### config.mk
export PLATFORM = asap7
export DESIGN_NAME = mem_write_scoreboard
export DESIGN_NICKNAME = d
export VERILOG_FILES = /design/src/rtl/mem_write_scoreboard.sv
export SDC_FILE = /design/constraint.sdc
export NUM_CORES = 1
export LEC_CHECK = 0
export BUFFER_PORTS_ARGS = -buffer_cell BUFx2_ASAP7_75t_R
export CAP_MARGIN = 10
export CELL_PAD_IN_SITES_DETAIL_PLACEMENT = 2
export CELL_PAD_IN_SITES_GLOBAL_PLACEMENT = 2
export CORE_MARGIN = 1.2
export CORE_UTILIZATION = 37
export CORNER = WC
export CTS_CLUSTER_DIAMETER = 40
export DETAILED_ROUTE_END_ITERATION = 10
export PLACE_DENSITY_LB_ADDON = 0.1
export REMOVE_ABC_BUFFERS = 1
export SETUP_SLACK_MARGIN = 20.0
export SLEW_MARGIN = 10
export SYNTH_ARGS = -nofsm -noshare
export SYNTH_HDL_FRONTEND = slang
export SYNTH_SLANG_ARGS = --single-unit
### constraint.sdc
# times in ps, capacitances in fF
create_clock -name clk -period 670 [get_ports clk]
set_clock_uncertainty 10 [all_clocks]
set_input_delay 201 -clock clk [delete_from_list [all_inputs] [get_ports clk]]
set_output_delay 201 -clock clk [all_outputs]
set_load 10 [all_outputs]
### src/rtl/mem_write_scoreboard.sv
// Watches the core's data-memory write port and scores each write against a
// preloaded table of expected {address, data} pairs, with a PASS/FAIL verdict.
module mem_write_scoreboard #(
  parameter int DEPTH   = 8,
  parameter int AW      = 32,
  parameter int DW      = 32,
  parameter int ORDERED = 1,
  parameter int STRICT  = 0,
  parameter int TIMEOUT = 1000
) (
  input  logic                       clk,
  input  logic                       reset,
  input  logic                       load_en,
  input  logic [AW-1:0]              load_addr,
  input  logic [DW-1:0]              load_data,
  input  logic                       start,
  input  logic                       memwrite,
  input  logic [AW-1:0]              dataadr,
  input  logic [DW-1:0]              writedata,
  output logic                       done,
  output logic                       pass,
  output logic                       fail,
  output logic [$clog2(DEPTH+1)-1:0] match_count,
  output logic [15:0]                mismatch_count,
  output logic [$clog2(DEPTH+1)-1:0] num_exp
);
  localparam int CW = $clog2(DEPTH + 1);
  localparam int IW = (DEPTH > 1) ? $clog2(DEPTH) : 1;

  typedef enum logic [1:0] {S_IDLE, S_RUN, S_PASS, S_FAIL} state_t;
  state_t state, next_state;

  logic [AW-1:0]    tab_addr [DEPTH];
  logic [DW-1:0]    tab_data [DEPTH];
  logic [DEPTH-1:0] matched;
  logic [IW-1:0]    ptr;
  logic [IW-1:0]    hit_idx;
  logic [31:0]      timer;
  logic             hit, sample, match, miss, complete, timed_out, arm, load_ok;

  // Scanning downward leaves the lowest-index unmatched candidate in hit_idx.
  always_comb begin
    hit     = 1'b0;
    hit_idx = '0;
    if (ORDERED != 0) begin
      hit     = (tab_addr[ptr] == dataadr) && (tab_data[ptr] == writedata);
      hit_idx = ptr;
    end else begin
      for (int i = DEPTH - 1; i >= 0; i--) begin
        if ((CW'(i) < num_exp) && !matched[i] &&
            (tab_addr[i] == dataadr) && (tab_data[i] == writedata)) begin
          hit     = 1'b1;
          hit_idx = IW'(i);
        end
      end
    end
  end

  assign sample    = (state == S_RUN) && memwrite;
  assign match     = sample && hit;
  assign miss      = sample && !hit;
  assign complete  = match && ((match_count + CW'(1)) == num_exp);
  assign timed_out = (TIMEOUT != 0) && (timer == 32'(TIMEOUT - 1));
  assign arm       = start && (state != S_RUN);
  assign load_ok   = (state == S_IDLE) && load_en && !start && (num_exp < CW'(DEPTH));

  // A final match takes precedence over both a strict mismatch and the timeout.
  always_comb begin
    next_state = state;
    unique case (state)
      S_IDLE, S_PASS, S_FAIL: begin
        if (start) next_state = (num_exp == '0) ? S_PASS : S_RUN;
      end
      S_RUN: begin
        if (complete)                                next_state = S_PASS;
        else if ((STRICT != 0 && miss) || timed_out) next_state = S_FAIL;
      end
      default: next_state = S_IDLE;
    endcase
  end

  always_ff @(posedge clk) begin
    if (reset) begin
      state          <= S_IDLE;
      num_exp        <= '0;
      match_count    <= '0;
      mismatch_count <= '0;
      matched        <= '0;
      ptr            <= '0;
      timer          <= '0;
    end else begin
      state <= next_state;
      if (arm) begin
        match_count    <= '0;
        mismatch_count <= '0;
        matched        <= '0;
        ptr            <= '0;
        timer          <= '0;
      end else if (state == S_RUN) begin
        timer <= timer + 32'd1;
        if (match) begin
          match_count      <= match_count + CW'(1);
          ptr              <= ptr + IW'(1);
          matched[hit_idx] <= 1'b1;
        end
        if (miss && (mismatch_count != 16'hFFFF))
          mismatch_count <= mismatch_count + 16'd1;
      end
      if (load_ok) num_exp <= num_exp + CW'(1);
    end
  end

  // Table contents survive reset; only num_exp decides which entries are live.
  always_ff @(posedge clk) begin
    if (!reset && load_ok) begin
      tab_addr[num_exp[IW-1:0]] <= load_addr;
      tab_data[num_exp[IW-1:0]] <= load_data;
    end
  end

  assign pass = (state == S_PASS);
  assign fail = (state == S_FAIL);
  assign done = pass || fail;

endmodule

# Word level (Yosys, flattened, before mapping)
# Memories as Yosys holds them, arrays and structs flattened. A register that Yosys moved wholly into a read port is not among the register bits.
# Index checks and enable logic that the tools add are counted.
# word_totals
input_bits	133
n_memories	2
regBits	61
word_cells	58
ramBits	512
out_inout_bits	27
# op_classes
n_addsub	5
muxes	11
reduce_logical	22
n_eq_ne	11
order_cmp	1
# mem_list
memory	depth	width	rd	rd_clocked_by_memory_dff	write_ports	line_no	text
tab_addr	8	32	1	1	1	33	logic [AW-1:0] tab_addr [DEPTH];
tab_data	8	32	1	1	1	34	logic [DW-1:0] tab_data [DEPTH];
# op_table
op	n
32-bit == test	2
32-bit by 1-bit adder with 32-bit output (second input constant)	1
32-bit by 10-bit == test with 1-bit output (second input constant)	1
16-bit by 1-bit adder with 16-bit output (second input constant)	1
16-bit inequality test (second input constant)	1
3-bit two-way mux	4
1-bit logical AND	11
4-bit by 1-bit adder with 4-bit output (second input constant)	2
2-bit two-way mux	4
2-bit AND reduction	3
2-bit == test (second input constant)	2
4-bit == test	1
4-bit logical NOT	1
4-bit < comparator (second input constant)	1
2-bit one-hot mux with 2 select lines	1
3-bit by 1-bit adder with 3-bit output (second input constant)	1
1-bit logical NOT	3
3-bit inequality test (second input constant)	1
3-bit OR reduction	1
2-bit by 1-bit == test with 1-bit output (second input constant)	1
2-bit logical NOT	1
1-bit two-way mux	2
2-bit by 1-bit inequality test with 1-bit output (second input constant)	1
2-bit inequality test (second input constant)	1
other kinds (2)	2

# Depth between registers and ports, before layout
# Gate-level depths: netlist (run 1).
# depth
word_depth	7
mapped_depth	15
mapped_depth_nobuf	10

# Worst setup path before layout (run 1)
# OpenSTA, ideal clock, no wires.
# synth_path
path_type	reg-to-reg
start	register with a tool-made name
end	register with a tool-made name
required_time_ps	630.8
t_arrival_ps	669.3
synth_period_minus_slack_ps	708.4
n_path_buf	4
setup_time_ps	29.2
path_slack_ps	-38.4
path_stages_with_launch	13
cell_sequence	DFFHQNx1 > BUFx6f > BUFx4f > BUFx2 > OA211x2 > OR4x1 > XNOR2x2 > AND5x1 > AND4x1 > AND3x4 > BUFx3 > AND3x1 > OA21x2

==> results of run 1 <==
Yosys cell counts (9+ instances only):
cell,count
NAND2x1,586
AOI21x1,16
OA211x2,123
OA21x2,260
DFFHQNx1,576
AO33x2,50
NOR2x1,267
AND4x1,21
AOI211x1,9
INVx1,142
OR4x1,33
BUFx4f,10
OR3x1,61
OR2x2,54
AND3x1,38
AND2x2,42
BUFx2,174
OAI21x1,67
BUFx3,26
XNOR2x2,39
XOR2x2,20
AND5x1,9
AO21x1,268
AO221x1,19
path summary, 6_finish.rpt:
| kind | startpoint | end | cells after the start |
|---|---|---|---|
| hold reg to reg | mismatch_count[15]$_SDFFE_PP0P_ | mismatch_count[15]$_SDFFE_PP0P_ | 1 |
| hold / removal | mismatch_count[15]$_SDFFE_PP0P_ | mismatch_count[15]$_SDFFE_PP0P_ | 1 |
| setup / recovery | flip-flop | match_count[2]$_SDFFE_PP0P_ | 15 |
| setup reg to reg | flip-flop | match_count[2]$_SDFFE_PP0P_ | 15 |
metal layers:
| metal | GRT usage [%] | vias up |
|---|---|---|
| M7 | 0 | - |
| M6 | 0 | 0 |
| M5 | 1.78 | 0 |
| M4 | 1.96 | 158 |
| M3 | 21.6 | 776 |
| M2 | 23.0 | 15700 |
| M1 | - | 10500 |
state kept, by name, summed over array words and instances (netlist names), named ones only:
name and count:
hit_idx 3, timer 32, state 2, match_count 4
num_exp 4, tab_addr 256, tab_data 256, mismatch_count 16
what timing repair did:
action | CTS | global route
setup buffers | 17 | 21
gates cloned | 9 | 1
setup endpoints to repair | 28 | 29
pin swaps | 22 | 21
resized for setup | 94 | 19
cells by family (layout without fill, tap and decap cells):
logic type	count (synthesis)	count (layout)	share of synthesized area, %
xor+xnor	59	59	2.42
compound gates	831	831	22.7
buf+inv	366	642	6.22
flops	576	576	43.0
simple gates	1126	1129	25.7
critical path: cells and delay by family (launching register included):
kind            cells  cell delay (ps)
simple gates        6              292
buf+inv             6              196
flops               1              118
xor+xnor            1               50
compound gates      2               90
where the power goes:
group,leakage (nW),internal (mW),switching [mW],total [mW]
sequential,1850,0.964,0.0738,1.04
clock,351,0.389,0.303,0.692
combinational,4090,0.224,0.140,0.368
placed cells by master (no fill, tap or decap), types with 4 or more instances in the layout:
master	synthesis	final
AO33x2	50	50
OR5x1	8	8
AND3x1	38	38
AND2x4	0	9
AOI211x1	9	9
DFFHQNx1	576	573
BUFx16f	0	32
AO32x1	5	5
AO221x1	19	19
OA211x2	123	123
AOI22x1	6	6
XNOR2x2	39	39
BUFx3	26	44
AND4x2	0	4
INVx1	142	142
INVx3	2	6
XOR2x2	20	20
AO21x1	268	268
AND3x4	1	4
BUFx12f	2	20
NOR2x1	267	266
NAND2x1	586	584
BUFx8	0	5
BUFx5	0	7
AND4x1	21	17
AOI21x1	16	16
BUFx2	174	257
OR3x1	61	61
OR2x2	54	54
OA21x2	260	260
NAND2x2	2	4
BUFx4f	10	14
BUFx6f	8	94
AND2x2	42	33
OAI21x1	67	67
BUFx24	0	7
AND5x1	9	7
OR4x1	33	33
layout make-up:
| class | count | area, sq um |
|---|---|---|
| flip-flops and latches | 576 | 168 |
| clock inverters | 11 | 1.33 |
| inverters | 146 | 6.62 |
| clock buffers | 54 | 15.4 |
| repair buffers | 430 | 43.5 |
| repair inverters | 1 | 0.0875 |
| well taps | 298 | 8.69 |
| fillers | 6079 | 599 |
| multi-input cells | 2019 | 200 |
through the flow:
step	setup TNS, ps	hold WS [ps]	cells	util (%)
5_1_grt	-3064	78.8	3535	42.6
4_1_cts	-2646	76.6	3513	42.3
6_report	-2691	75.6	3535	42.6
2_1_floorplan	-329351	70.9	2738	-
3_5_place_dp	-3477	76.4	3422	40.0
3_3_place_gp	-3341	75.5	3422	40.0
==> metrics.cfg, run 1 <==
[logic_synthesis]
synthArstFlopShare_pct = 0
synth_top_area_share_pct = 43.0
syn-cell-area_sq_um = 391
yosys_register_bits = 576
synth_top_area_cell = DFFHQNx1
yosysSeqAreaShare_pct = 43.0
ys_types = 39
syn_area_per_cell_sq_um = 0.132
synth.area.top_cells = DFFHQNx1 43%, NAND2x1 13%, OA21x2 6.8%
yosys_warnings = 1
netlist_instances = 2958
synth-main-ff-cell = DFFHQNx1

[clock_tree]
cts_hold_buf = 0
htreeDepth = 2
cts_buffer_depth = 3
clock_sinks = 576
cts-root-buf = BUFx8
cts_tree = done
clkLatencyLatePin_ps = 136
cts_buffers = 37
path_clk_slew_ps = 23

[floorplanning]
die_y_microns = 34.9
io_pins = 160
core_sq_um = 1040
die_area_sq_um = 1220
rows = 119
fp.dieW_microns = 34.9
initial_utilization_pct = 37.5

[place]
portBuffers = 159
dpl.hpwl_microns = 7230
routabilityCongestion = 0.547
pre_cts_slack_ps = -156
place_area_sq_um = 417

[setup_path]
arrival_ps = 895
critPathCaptureType = flip-flop
critPathMaxFanout = 8
crit_path_start_kind = flip-flop
critPathMaxStageDelay_ps = 118
worst_path_max_delay_cell = DFFHQNx3
crit_top_cell = BUFx6f
critPathRequiredTime_ps = 785
critPathKind = reg -> reg
crit_chain = BUFx6f > INVx11 > BUFx12f > BUFx12f > NAND2x1 > OA211x2 > OR4x1 > XNOR2x2 > AND5x2 > AND4x2 > BUFx6f > NAND3x2 > BUFx6f > OR4x1 > AO21x2
r2r_slack_ps = -110

[routing]
wl_m3_microns = 5260
first_pass_iters = 4
wl_m4_microns = 517
via_per_inst = 7.66
routedLengthm2_microns = 4420
top_layer = M5
drc_errors = 0
drtIter0Drc = 515
ant_nets = 0
avgRoutedWirePerCell_microns = 2.95
drt-total-wl_microns = 10400
vias = 27100

[power]
finalPower_mw = 2.10
p_per_area_nw_per_um2 = 4730
peakVddDrop_uv = 2790
p_leak_nw = 6290

[grt]
grt_overflow = 0
grtUsageTotal_pct = 10.0
grt_pass1_wl_microns = 15500
grt_max_degree = 49
grt_pass1_vias = 26500

[sta]
max_freq_ghz = 1.28
maxSlewHeadroom_pct = 44.0
setup_viol = 28
finalMaxSlewViolations = 0
rsz0062_at_grt = yes
setup_ws_ps = -110
worst_slew_pin_slew_ps = 179
fin_crit_ps = 780
min_period_over_period_pct = 116
hold_viol_final = 0

[run_status]
violations = setup timing
status = finished, violations left

[cells_and_area]
fin_area_sq_um = 444
diodes = 0
syn2layout_area_growth_pct = 13.6
nets = 3344
drive_gt1_share_pct = 34.4

[hold_path]
hold_path_class = reg -> reg

[run]
drv_cap = 0

Power figures use the tool's default switching activity.
==> run 2: changes to the inputs <==
- CORE_MARGIN: 1.2 -> 1
==> metrics.cfg, run 2 (synthesis results as in run 1) <==
[sta]
min_period_over_period_pct = 118  ; +1.1 points
setup_ws_ps = -117  ; -7.49 ps
worst_slew_pin_slew_ps = 166  ; -13.5 ps
rsz0062_at_grt = yes
finalSetupTns_ps = -2887  ; -197 ps
max_freq_ghz = 1.27  ; -0.95%
finalMaxSlewViolations = 0  ; unchanged
setup_viol = 28  ; unchanged
hold_slack_ps = 78.4  ; +2.82 ps
hold_viol_final = 0  ; unchanged
fin_crit_ps = 787  ; +7.49 ps
maxSlewHeadroom_pct = 48.2  ; +4.2 points

[run_status]
violations = setup timing
status = finished, violations left

[setup_path]
worst_path_max_delay_cell = DFFHQNx3
crit_path_start_kind = flip-flop
critPathKind = reg -> reg
critPathMaxStageDelay_ps = 120  ; +2 ps
critPathMaxFanout = 6  ; -2
crit_top_cell = BUFx6f
crit_chain = BUFx6f > BUFx6f > AND2x4 > BUFx6f > AO33x2 > AO221x2 > XNOR2x2 > AND4x2 > AND4x2 > AND3x4 > BUFx12f > BUFx6f > OAI21x1 > OA211x2
critPathCaptureType = flip-flop
critPathRequiredTime_ps = 780  ; -5 ps
arrival_ps = 897  ; +3 ps

[cells_and_area]
fin_area_sq_um = 442  ; -0.48%
diodes = 0  ; unchanged
mostFrequentLayoutCells = 584 x NAND2x1, 573 x DFFHQNx1, 268 x AO21x1
drive_gt1_share_pct = 34.7  ; +0.24 points
regArea_sq_um = 168  ; unchanged
layout_commonest_cell = NAND2x1
nets = 3350  ; +0.18%
fin_util_pct = 42.0  ; -0.56 points
multi_input_area_sq_um = 200  ; about the same
n_fill_cell = 6165  ; +1.4%
syn2layout_area_growth_pct = 13.1
stdcell_count = 3544  ; +0.25%

[floorplanning]
fp.dieW_microns = 34.5  ; -1.1%
rows = 120  ; +0.84%
die_y_microns = 34.5  ; -1.1%
die_area_sq_um = 1190  ; -2.3%
core_sq_um = 1050  ; +0.84%
io_pins = 160  ; unchanged
initial_utilization_pct = 37.2  ; -0.31 points

[routing]
drtIter0Drc = 531  ; +3.1%
drt-total-wl_microns = 10300  ; -0.82%
avgRoutedWirePerCell_microns = 2.92  ; -1.1%
ant_nets = 0  ; unchanged
vias = 27000  ; -0.24%
drc_errors = 0  ; unchanged
first_pass_iters = 5  ; +1
via_per_inst = 7.62  ; -0.49%

[place]
routabilityCongestion = 0.546  ; -0.22%
pre_cts_slack_ps = -193  ; -36.9 ps
dpl.hpwl_microns = 7280  ; +0.65%
portBuffers = 159  ; unchanged
place_area_sq_um = 419  ; +0.51%
dpl.cell_count = 3446  ; +0.70%

[power]
peakVddDrop_uv = 2600  ; -6.9%
p_leak_nw = 6190  ; -1.5%
p_per_area_nw_per_um2 = 4640  ; -1.8%
finalPower_mw = 2.05  ; -2.3%

[grt]
grtUsageTotal_pct = 10.3  ; +0.31 points
grt_overflow = 0  ; unchanged
grt_pass1_vias = 26600  ; +0.32%
grt_max_degree = 36  ; -27%
grt_pass1_wl_microns = 15500  ; about the same

[clock_tree]
path_clk_slew_ps = 23  ; about the same
cts_buffer_depth = 3  ; unchanged
cts_buffers = 37  ; unchanged
htreeDepth = 2  ; unchanged
cts_tree = done
cts-root-buf = BUFx8
clock_sinks = 576  ; unchanged
clkLatencyLatePin_ps = 139  ; +3 ps

[hold_path]
hold_path_class = reg -> reg

[run]
drv_cap = 0  ; unchanged

run 2: cell count changes in the layout (fill, tap and decap cells not counted), moves of 4 or more:
cell,delta
BUFx2,+4
BUFx12f,-10
BUFx5,-5
BUFx3,+13
BUFx24,-5
BUFx6f,+15
run 2: where the power goes:
| part | switching [mW] | internal (mW) | total, mW |
|---|---|---|---|
| Sequential | 0.0732 | 0.965 | 1.04 |
| Clock | 0.290 | 0.356 | 0.646 |
| Combinational | 0.139 | 0.223 | 0.366 |
run 2: path summary, 6_finish.rpt:
path,from,end,slack [ps],cells after the start
max,flip-flop,mismatch_count[11]$_SDFFE_PP0P_,-117,14
min,mismatch_count[15]$_SDFFE_PP0P_,mismatch_count[15]$_SDFFE_PP0P_,78,1
max reg2reg,flip-flop,mismatch_count[11]$_SDFFE_PP0P_,-117,14
min reg2reg,mismatch_count[15]$_SDFFE_PP0P_,mismatch_count[15]$_SDFFE_PP0P_,78,1
run 2: what timing repair did:
action / in CTS / in global routing
setup buffers: 21 / 7
hold buffers: 0 / 0
endpoints found under the setup margin: 28 / 28
hold endpoints to repair: 0 / 0
resized for setup: 62 / 38
cloned: 4 / 1
pin swaps: 11 / 24
run 2: worst max-delay path: cells and delay by family (launching register included):
family / cells / cell delay (ps)
AOI/OAI and AO/OA: 4 / 198
xor gates and xnor gates: 1 / 51
buffers and inverters: 5 / 149
DFF: 1 / 120
and+or+nand+nor: 4 / 227
run 2: metal layers:
metal,vias to the layer above,routed length (microns),GRT usage [%],share of wire [%]
M2,15700,4450,24.2,43
M4,155,517,2.22,5.0
M3,708,5190,22.1,50
M5,0,189,1.41,1.8
M7,-,0,0,0
M1,10500,-,-,-
M6,0,0,0,0
run 2: area by class of cell:
type                            count  share of cell area [%]
Multi-Input combinational cell   2018                    45.3
Sequential cell                   576                    38.0
Timing Repair Buffer              437                    9.75
Clock buffer                       60                    3.32
Tap cell                          301                    1.99
Inverter                          146                    1.49
Clock inverter                      5                  0.0891
Timing Repair inverter              1                  0.0198
==> run 3: changes to the inputs <==
- ABC_AREA: not set -> 1
==> metrics.cfg, run 3 <==
[run_status]
status = finished, violations left
violations = setup timing

[logic_synthesis]
synth.area.top_cells = DFFHQNx1 35%, NOR2x1 17%, AO21x1 9.7%
ys_top_cells_by_count = 932 x NOR2x1, 576 x DFFHQNx1, 538 x AO21x1, 416 x INVx1, 401 x OAI21x1
yosys_warnings = 1  ; unchanged
syn-cell-area_sq_um = 486  ; +24%
yosys_register_bits = 576  ; unchanged
yosysSeqAreaShare_pct = 34.6  ; -8.4 points
syn_area_per_cell_sq_um = 0.119  ; -10%
yosysMostFrequentCell = NOR2x1
synth_top_area_cell = DFFHQNx1
ys_types = 35  ; -10%
netlist_instances = 4088  ; +38%
synth-main-ff-cell = DFFHQNx1
synthArstFlopShare_pct = 0  ; unchanged
synth_top_area_share_pct = 34.6  ; -8.4 points

[routing]
drtIter0Drc = 502  ; -5.5%
via_per_inst = 7.16  ; -6.0%
first_pass_iters = 3  ; -2
drc_errors = 0  ; unchanged
avgRoutedWirePerCell_microns = 2.65  ; -9.3%
drt-total-wl_microns = 12600  ; +22%
ant_nets = 0  ; unchanged
vias = 34200  ; +27%

[sta]
worst_slew_pin_slew_ps = 151  ; -14.5 ps
min_period_over_period_pct = 114  ; -3.9 points
setup_ws_ps = -91.3  ; +26.1 ps
maxSlewHeadroom_pct = 52.8  ; +4.5 points
finalSetupTns_ps = -2217  ; +670 ps
finalMaxSlewViolations = 0  ; unchanged
hold_viol_final = 0  ; unchanged
rsz0062_at_grt = yes
max_freq_ghz = 1.31  ; +3.4%
setup_viol = 28  ; unchanged
fin_crit_ps = 761  ; -26.1 ps

[setup_path]
arrival_ps = 884  ; -13 ps
crit_path_start_kind = flip-flop
critPathMaxFanout = 7  ; +1
critPathKind = reg -> reg
critPathCaptureType = flip-flop
critPathRequiredTime_ps = 793  ; +13 ps

[clock_tree]
clkLatencyLatePin_ps = 143  ; +4 ps
cts-root-buf = BUFx8
cts_tree = done
path_clk_slew_ps = 22  ; about the same
htreeDepth = 2  ; unchanged
cts_buffers = 39  ; +5.4%
cts_buffer_depth = 3  ; unchanged
clock_sinks = 576  ; unchanged

[floorplanning]
core_sq_um = 1300  ; +24%
rows = 133  ; +11%
die_area_sq_um = 1460  ; +23%
fp.dieW_microns = 38.2  ; +11%
die_y_microns = 38.2  ; +11%
io_pins = 160  ; unchanged
initial_utilization_pct = 37.4  ; +0.24 points

[grt]
grt_pass1_wl_microns = 19100  ; +23%
grt_pass1_vias = 33000  ; +24%
grt_max_degree = 39  ; +8.3%
grtUsageTotal_pct = 10.3  ; -0.031 points
grt_overflow = 0  ; unchanged

[cells_and_area]
regArea_sq_um = 168  ; unchanged
mostFrequentLayoutCells = 928 x NOR2x1, 573 x DFFHQNx1, 538 x AO21x1
stdcell_count = 4769  ; +35%
layout_commonest_cell = NOR2x1
n_fill_cell = 8271  ; +34%
multi_input_area_sq_um = 276  ; +38%
diodes = 0  ; unchanged
drive_gt1_share_pct = 18.3  ; -16 points
fin_util_pct = 42.0  ; -0.068 points
nets = 4540  ; +36%
syn2layout_area_growth_pct = 12.2

[hold_path]
hold_path_class = reg -> reg

[power]
peakVddDrop_uv = 2150  ; -17%
p_leak_nw = 7700  ; +24%
p_per_area_nw_per_um2 = 4010  ; -14%

[place]
dpl.hpwl_microns = 9250  ; +27%
dpl.cell_count = 4664  ; +35%
routabilityCongestion = 0.556  ; +1.7%
portBuffers = 159  ; unchanged

[run]
drv_cap = 0  ; unchanged

run 3: changes by cell type in the layout (fill, tap and decap cells not counted), sizes merged, moves of 36 or more:
cell	before	now
OR2	54	18
OA21	260	38
OAI21	67	401
NOR2	267	934
AOI21	16	251
NAND3	4	64
AO21	269	538
AND2	42	97
INV	152	426
NAND2	588	357
OR3	61	6
OA211	123	4
BUF	497	601
AO33	50	0
run 3: worst max-delay path: stages, from the launching register on:
cell	delay (ps)
DFFHQNx3	129
BUFx12f	47
BUFx12f	31
BUFx12f	32
BUFx12f	28
OAI21x1	20
NOR2x1	25
OAI22x1	26
XNOR2x2	64
NAND2x1	26
NOR2x1	32
NAND2x1	26
NOR2x1	26
NAND2x2	33
NOR2x2	29
NOR2x2	31
BUFx6f	37
BUFx3	29
NOR2x1	15
OA21x2	41
run 3: power breakdown:
part	switching, mW	total (mW)	internal [mW]
Combinational	0.227	0.466	0.234
Sequential	0.0731	1.01	0.940
Clock	0.308	0.705	0.396
Total	0.608	2.19	1.57
run 3: layer usage:
layer	GRT usage [%]	vias up	routed length, microns
M1	-	13700	-
M2	25.7	19600	5850
M3	21.1	739	6060
M4	1.52	148	462
M5	1.51	0	251
M6	0	0	0
M7	0	-	0
run 3: cell type report:
cell class / count / share of cell area, %
repair buffers: 540 / 10.1
clock buffers: 61 / 2.95
multi-input cells: 2831 / 50.7
flip-flops and latches: 576 / 30.8
inverters: 419 / 3.50
well taps: 333 / 1.78
clock inverters: 9 / 0.171
run 3: final timing paths:
| check | cells past startpoint | to | slack (ps) | start |
|---|---|---|---|---|
| worst max-delay path | 19 | mismatch_count[5]$_SDFFE_PP0P_ | -91 | flip-flop |
| worst min-delay path | 1 | mismatch_count[15]$_SDFFE_PP0P_ | 72 | mismatch_count[15]$_SDFFE_PP0P_ |
| worst max register to register | 19 | mismatch_count[5]$_SDFFE_PP0P_ | -91 | flip-flop |
| worst min register to register | 1 | mismatch_count[15]$_SDFFE_PP0P_ | 72 | mismatch_count[15]$_SDFFE_PP0P_ |
run 3: metrics by stage:
step           setup WS, ps  hold WS, ps  power, mW  instance area (sq um)
2_1_floorplan         -4949         66.3       1.45                    462
3_3_place_gp           -123         72.5       1.50                    520
3_5_place_dp           -124         72.9       1.51                    520
4_1_cts               -84.3         60.7       2.20                    545
5_1_grt                -118         63.0       2.26                    545
6_report              -91.3         71.7       2.19                    545
run 3: repair_timing:
action	CTS	global route
gates resized for setup	95	9
setup endpoints to repair	28	28
pin swaps	20	14
cloned	8	0
setup buffers	24	4
hold buffers	0	0
run 3: cells by family (layout without fill, tap and decap cells):
family,Yosys count,after routing,share of synthesized area (%)
and+or+nand+nor,1566,1566,29.4
AOI/OAI and AO/OA,1244,1244,26.6
buffers and inverters,681,1029,8.70
xor gates and xnor gates,21,21,0.693
DFF,576,576,34.6
